<file path="config.mk">
export PLATFORM = asap7
export DESIGN_NAME = dct_it_math_stream
export DESIGN_NICKNAME = d
export VERILOG_FILES = /design/src/rtl/dct_it_math_stream.sv
export SDC_FILE = /design/constraint.sdc
export NUM_CORES = 2
export LEC_CHECK = 0
export BUFFER_PORTS_ARGS = -buffer_cell BUFx2_ASAP7_75t_R
export CAP_MARGIN = 25
export CORE_UTILIZATION = 55
export CORNER = WC
export DETAILED_ROUTE_END_ITERATION = 8
export HOLD_SLACK_MARGIN = 6.0
export PLACE_DENSITY = 0.77
export SYNTH_ARGS = -nofsm -noshare
export SYNTH_HDL_FRONTEND = slang
export SYNTH_SLANG_ARGS = --single-unit
export TNS_END_PERCENT = 5
</file>
<file path="constraint.sdc">
# times in ps, capacitances in fF
create_clock -name clk -period 1837 [get_ports clk]
set_clock_uncertainty 15 [all_clocks]
set_input_delay 183.7 -clock clk [delete_from_list [all_inputs] [get_ports clk]]
set_output_delay 183.7 -clock clk [all_outputs]
set_load 5 [all_outputs]
</file>
<file path="src/rtl/dct_it_math_stream.sv">
// Flow-controlled 1-D 8-point binDCT inverse datapath: entry, six lifting/butterfly stages, output.
// Optional macro DCT_IT_MATH_STREAM_SAT_EN clamps the narrowed outputs instead of wrapping them.
module dct_it_math_stream #(
  parameter int W_I       = 16,
  parameter int W_O       = 16,
  parameter int FRAC      = 3,
  parameter int OUT_SHIFT = 5,
  parameter int TAG_W     = 4
) (
  input  logic                 clk,
  input  logic                 rst,
  input  logic                 s_valid,
  output logic                 s_ready,
  input  logic [8*W_I-1:0]     s_data,
  input  logic [TAG_W-1:0]     s_tag,
  output logic                 m_valid,
  input  logic                 m_ready,
  output logic [8*W_O-1:0]     m_data,
  output logic [TAG_W-1:0]     m_tag
);

  // Handshake: a beat transfers on a rising edge where valid and ready are both high.
  // The whole pipe advances on en; s_ready is en, so input stalls exactly when the output stalls.

  localparam int WN = W_I + FRAC + 2;
  localparam int RW = (WN > W_O) ? WN : W_O;

  typedef logic signed [WN-1:0] wn_t;

  localparam logic signed [WN:0] Q_HALF    = (WN+1)'(1) <<< (FRAC - 1);
  localparam logic signed [WN:0] Q_HALF_M1 = Q_HALF - (WN+1)'(1);

`ifdef DCT_IT_MATH_STREAM_SAT_EN
  localparam logic signed [RW-1:0] SAT_MAX = {{(RW-W_O+1){1'b0}}, {(W_O-1){1'b1}}};
  localparam logic signed [RW-1:0] SAT_MIN = {{(RW-W_O+1){1'b1}}, {(W_O-1){1'b0}}};
`endif

  // Round to the nearest multiple of 2^FRAC, ties away from zero; one extra bit absorbs the offset.
  function automatic wn_t q_round(input wn_t v);
    logic signed [WN:0] s;
    s = {v[WN-1], v};
    if (v[WN-1]) s = s + Q_HALF_M1;
    else         s = s + Q_HALF;
    s = (s >>> FRAC) <<< FRAC;
    return s[WN-1:0];
  endfunction

  function automatic logic [W_O-1:0] narrow(input wn_t y);
    logic signed [RW-1:0] r;
    r = RW'(y >>> OUT_SHIFT);
`ifdef DCT_IT_MATH_STREAM_SAT_EN
    if (r > SAT_MAX)      r = SAT_MAX;
    else if (r < SAT_MIN) r = SAT_MIN;
`endif
    return r[W_O-1:0];
  endfunction

  logic en;
  assign en      = ~m_valid | m_ready;
  assign s_ready = en;

  logic [6:0]       vld;
  logic [TAG_W-1:0] tag_q [7];

  wn_t e_q  [8], s1_q [8], s2_q [8], s3_q [8], s4_q [8], s5_q [8], s6_q [8];
  wn_t e_d  [8], s1_d [8], s2_d [8], s3_d [8], s4_d [8], s5_d [8], s6_d [8];
  logic [8*W_O-1:0] o_d;

  always_comb begin
    for (int i = 0; i < 8; i++) begin
      e_d[i] = {{(WN-W_I){s_data[i*W_I+W_I-1]}}, s_data[i*W_I +: W_I]} <<< FRAC;
    end
  end

  always_comb begin
    for (int i = 0; i < 8; i++) s1_d[i] = e_q[i];
    s1_d[1] = q_round(e_q[0] >>> 1) - e_q[1];
    s1_d[3] = e_q[3] - q_round((e_q[2] >>> 3) + (e_q[2] >>> 2));
    s1_d[6] = q_round(e_q[5] >>> 1) + e_q[6];
  end

  always_comb begin
    for (int i = 0; i < 8; i++) s2_d[i] = s1_q[i];
    s2_d[0] = s1_q[0] - s1_q[1];
    s2_d[2] = q_round((s1_q[3] >>> 3) + (s1_q[3] >>> 2)) + s1_q[2];
    s2_d[4] = q_round(s1_q[7] >>> 3) + s1_q[4];
    s2_d[5] = s1_q[5] - q_round((s1_q[6] >>> 3) + (s1_q[6] >>> 2) + (s1_q[6] >>> 1));
  end

  always_comb begin
    s3_d[0] = s2_q[0] + s2_q[3];
    s3_d[1] = s2_q[1] + s2_q[2];
    s3_d[2] = s2_q[1] - s2_q[2];
    s3_d[3] = s2_q[0] - s2_q[3];
    s3_d[4] = s2_q[4] + s2_q[5];
    s3_d[5] = s2_q[4] - s2_q[5];
    s3_d[6] = s2_q[7] - s2_q[6];
    s3_d[7] = s2_q[6] + s2_q[7];
  end

  always_comb begin
    for (int i = 0; i < 8; i++) s4_d[i] = s3_q[i];
    s4_d[5] = q_round((s3_q[6] >>> 3) + (s3_q[6] >>> 1)) - s3_q[5];
  end

  // S5 consumes the x5 that S4 just produced, hence its own register stage.
  always_comb begin
    for (int i = 0; i < 8; i++) s5_d[i] = s4_q[i];
    s5_d[6] = s4_q[6] - q_round((s4_q[5] >>> 3) + (s4_q[5] >>> 2));
  end

  always_comb begin
    for (int i = 0; i < 4; i++) begin
      s6_d[i]   = s5_q[i] + s5_q[7-i];
      s6_d[4+i] = s5_q[3-i] - s5_q[4+i];
    end
  end

  always_comb begin
    o_d = '0;
    for (int i = 0; i < 8; i++) o_d[i*W_O +: W_O] = narrow(s6_q[i]);
  end

  // Data registers load junk behind bubbles; vld masks it.
  always_ff @(posedge clk) begin
    if (rst) begin
      vld     <= '0;
      m_valid <= 1'b0;
      m_data  <= '0;
      m_tag   <= '0;
      for (int i = 0; i < 7; i++) tag_q[i] <= '0;
      for (int i = 0; i < 8; i++) begin
        e_q[i]  <= '0;
        s1_q[i] <= '0;
        s2_q[i] <= '0;
        s3_q[i] <= '0;
        s4_q[i] <= '0;
        s5_q[i] <= '0;
        s6_q[i] <= '0;
      end
    end else if (en) begin
      vld      <= {vld[5:0], s_valid};
      m_valid  <= vld[6];
      tag_q[0] <= s_tag;
      for (int i = 1; i < 7; i++) tag_q[i] <= tag_q[i-1];
      m_tag    <= tag_q[6];
      m_data   <= o_d;
      for (int i = 0; i < 8; i++) begin
        e_q[i]  <= e_d[i];
        s1_q[i] <= s1_d[i];
        s2_q[i] <= s2_d[i];
        s3_q[i] <= s3_d[i];
        s4_q[i] <= s4_d[i];
        s5_q[i] <= s5_d[i];
        s6_q[i] <= s6_d[i];
      end
    end
  end

endmodule

</file>
==> impl_metrics.tcl <==
set metrics [dict create \
    fin_crit_sh 0.7730 \
    clock_latency_ps 139 \
    cts_tree "built" \
    grt_pass1_vias 52900 \
    synth_most_common_cell "BUFx2" \
    coreArea_sq_um 1850 \
    grt_usage 0.1097 \
    holdPathStages 1 \
    synth_top_cell_area_share 0.3178 \
    place.gp.congestion 0.5923 \
    yosysSeqAreaShare 0.3178 \
    hpwl_microns 14640 \
    cp.buffers_inverters 2 \
    critPathLaunchType "flop" \
    ys_ff_latch 1116 \
    cts_max_level 2 \
    synth_comb_area_leader "compound AO/OA/AOI/OAI gates" \
    num-fill-cells 8616 \
    cp_max_fo 7 \
    max_stage_delay_ps 119 \
    cts_buffers 61 \
    synth_xor_area_frac 0.1028 \
    max-vdd-ir-drop_uv 1857 \
    area.growth.synth_to_final_pct -3.566 \
    path_cells "INVx1 -> OA21x2 -> FAx1 -> XNOR2x2 -> XNOR2x2 -> OR4x1 -> NAND2x1 -> FAx1 -> INVx1 -> FAx1 -> OA211x2 -> OR4x1 -> AND5x1 -> OR4x1 -> MAJx2 -> OA211x2 -> OA31x2 -> OA21x2 -> MAJx2 -> OAI21x1 -> FAx1 -> NAND2x1 -> OA211x2" \
    drive_gt1_frac 0.4373 \
    grt_pass1_wl_microns 29320 \
    die_y_microns 45.15 \
    yosys.area_share.simple 0.1593 \
    dieWidth_microns 45.15 \
    cp_common_cell "FAx1" \
    yosys_most_used_dff "DFFHQNx1" \
    worstMarginPinSlew_ps 290.0 \
    status "finished clean" \
    drtPass1Iterations 5 \
    worst_slack_ps 416.9 \
    die_area_sq_um 2039 \
    reg2reg_depth 23 \
    final.setup.tns_ps 0 \
    critPathTopFamily "adder cells" \
    rsz0062_at_grt "no" \
    cellPowerDensity_nw_per_um2 2415 \
    hold_viol_final 0 \
    crit_required_ps 1935 \
    clk_path_buf_depth 3 \
    final-max-slew-violation-count 0 \
    post-route-drc-count 0 \
    yosysTopAreaCell "DFFHQNx1" \
    cts_setup_buffers 0 \
    synth.distinct_cells 50 \
    power_uw 2385 \
    cts.reportedPaths.clkPinSlew_ps 22 \
    ys_warn_count 1 \
    crit_slowest_cell "DFFHQNx1" \
    num_antenna_cells 0 \
    numPortBuffers 269 \
    fin_nets 7320 \
    r2r_start "e_q[0][38]" \
    reg2reg_slack_ps 417 \
    fin_crit_ps 1420 \
    vias_per_cell 8.281 \
    ios 270 \
    start_util 0.5536 \
    synthAdderAreaFrac 0.07480 \
    setup_viol 0 \
    drtAntennaViolNets 0 \
    final_area_sq_um 987.6 \
    vias 61880 \
    post_dp_cell_area_sq_um 952.4 \
    worstHoldStart "s2_q[0][20]" \
    synth-compound-area-share 0.2055 \
    final_util 0.5338 \
    cp-end-kind "flop" \
    clock-sinks 1116 \
    root_buffer "BUFx16f" \
    cts_resized 0 \
    synth_commonest_cells "1470 x BUFx2, 1116 x DFFHQNx1, 1039 x OA211x2" \
    leakage_uw 11.88 \
    synthCells 8123 \
    grt_max_degree 119 \
    cp.arrival_ps 1518 \
    routed_wirelength_microns 19450 \
    slew_headroom 0.09384 \
    maxCapViolations 0 \
    hold_path_end "s2_q[0][20]" \
    crit_type "reg2reg" \
    routedWlPerCell_microns 2.603 \
    syn-num-nets 8417 \
    timing.rr.end "s1_q[0][81]" \
    first_iter_violations 2199 \
    fmax_ghz 0.7042 \
    synthesis.area_sq_um 1024 \
    rows 159 \
    syn_avg_cell_area_sq_um 0.1261 \
    ctsHoldBuffers 0 \
    grt_overflow 0 \
    hold_class "reg2reg" \
    dpl_worst_slack_ps 428.7 \
    synthArstFlopShare 0 \
    synth.area.top_cells "DFFHQNx1 32%, OA211x2 12%, BUFx2 10%, NAND2x1 8.4%, XNOR2x2 7.0%" \
]
==> per-layer routing <==
layer / track usage / up-vias / wire length [microns]
M7: 0 / - / 0
M6: 0 / 0 / 0
M5: 0.01402 / 2 / 310
M4: 0.02356 / 236 / 2193
M3: 0.2111 / 3636 / 9115
M2: 0.2875 / 34360 / 7835
M1: - / 23650 / -
==> state kept, by name, indices dropped and copies added (netlist names), 4 cells and up <==
signal,count
s4_q,141
e_q,128
s5_q,142
vld,7
m_tag,4
m_data,128
s6_q,128
s3_q,140
s1_q,131
s2_q,138
tag_q,28
==> kinds of logic (layout without fill, tap and decap cells) <==
kind of cell / Yosys count / in the layout
buffers and inverters: 2282 / 1234
and+or+nand+nor: 1815 / 1815
AOI/OAI and AO/OA: 1758 / 1758
DFF: 1116 / 1116
xor gates and xnor gates: 656 / 656
adders and majority gates: 496 / 496
==> worst max-delay path by stage <==
stage	from	cells after the start	slack (ps)	to
after floorplan	e_q[0][38]	25	501	s1_q[0][81]
after global placement	e_q[0][38]	23	442	s1_q[0][81]
after global routing	e_q[0][38]	23	373	s1_q[0][81]
after detailed placement	e_q[0][38]	23	429	s1_q[0][81]
after CTS	e_q[0][38]	23	422	s1_q[0][81]
final	e_q[0][38]	23	417	s1_q[0][81]
==> report_power, final <==
part | internal (uW) | switching [uW]
registers | 737 | 119
logic | 574 | 426
clock network | 311 | 205
==> layout by cell type (no fill, tap or decap), types with 33 or more instances in the layout <==
master    count
DFFHQNx1   1116
OA211x2    1039
NAND2x1     987
INVx1       801
XNOR2x2     448
MAJx2       338
BUFx2       282
OR2x2       208
XOR2x2      206
AO21x1      181
AND2x2      178
FAx1        158
OA21x2      136
OR3x1       130
NOR2x1      105
AO22x1       72
AND3x1       68
BUFx24       62
AOI21x1      51
OAI21x1      45
OAI22x1      41
OR4x1        40
AO221x1      33
==> through the flow <==
stage	hold slack [ps]	instances
finish	66.37	7473
global route	65.01	7473
CTS	59.82	7473
detailed placement	65.43	7361
global placement	64.60	7361
floorplan	62.37	8123
==> area by class of cell <==
class,instances,area [sq um],share of cell area
clock buffer,88,31.74,0.03214
clock inverter,24,3.426,0.003469
inverter,805,35.33,0.03577
multi-input combinational,4725,555.5,0.5625
sequential,1116,325.4,0.3295
tap,398,11.61,0.01175
timing repair buffer,317,24.57,0.02488
Power figures use the tool's default switching activity.
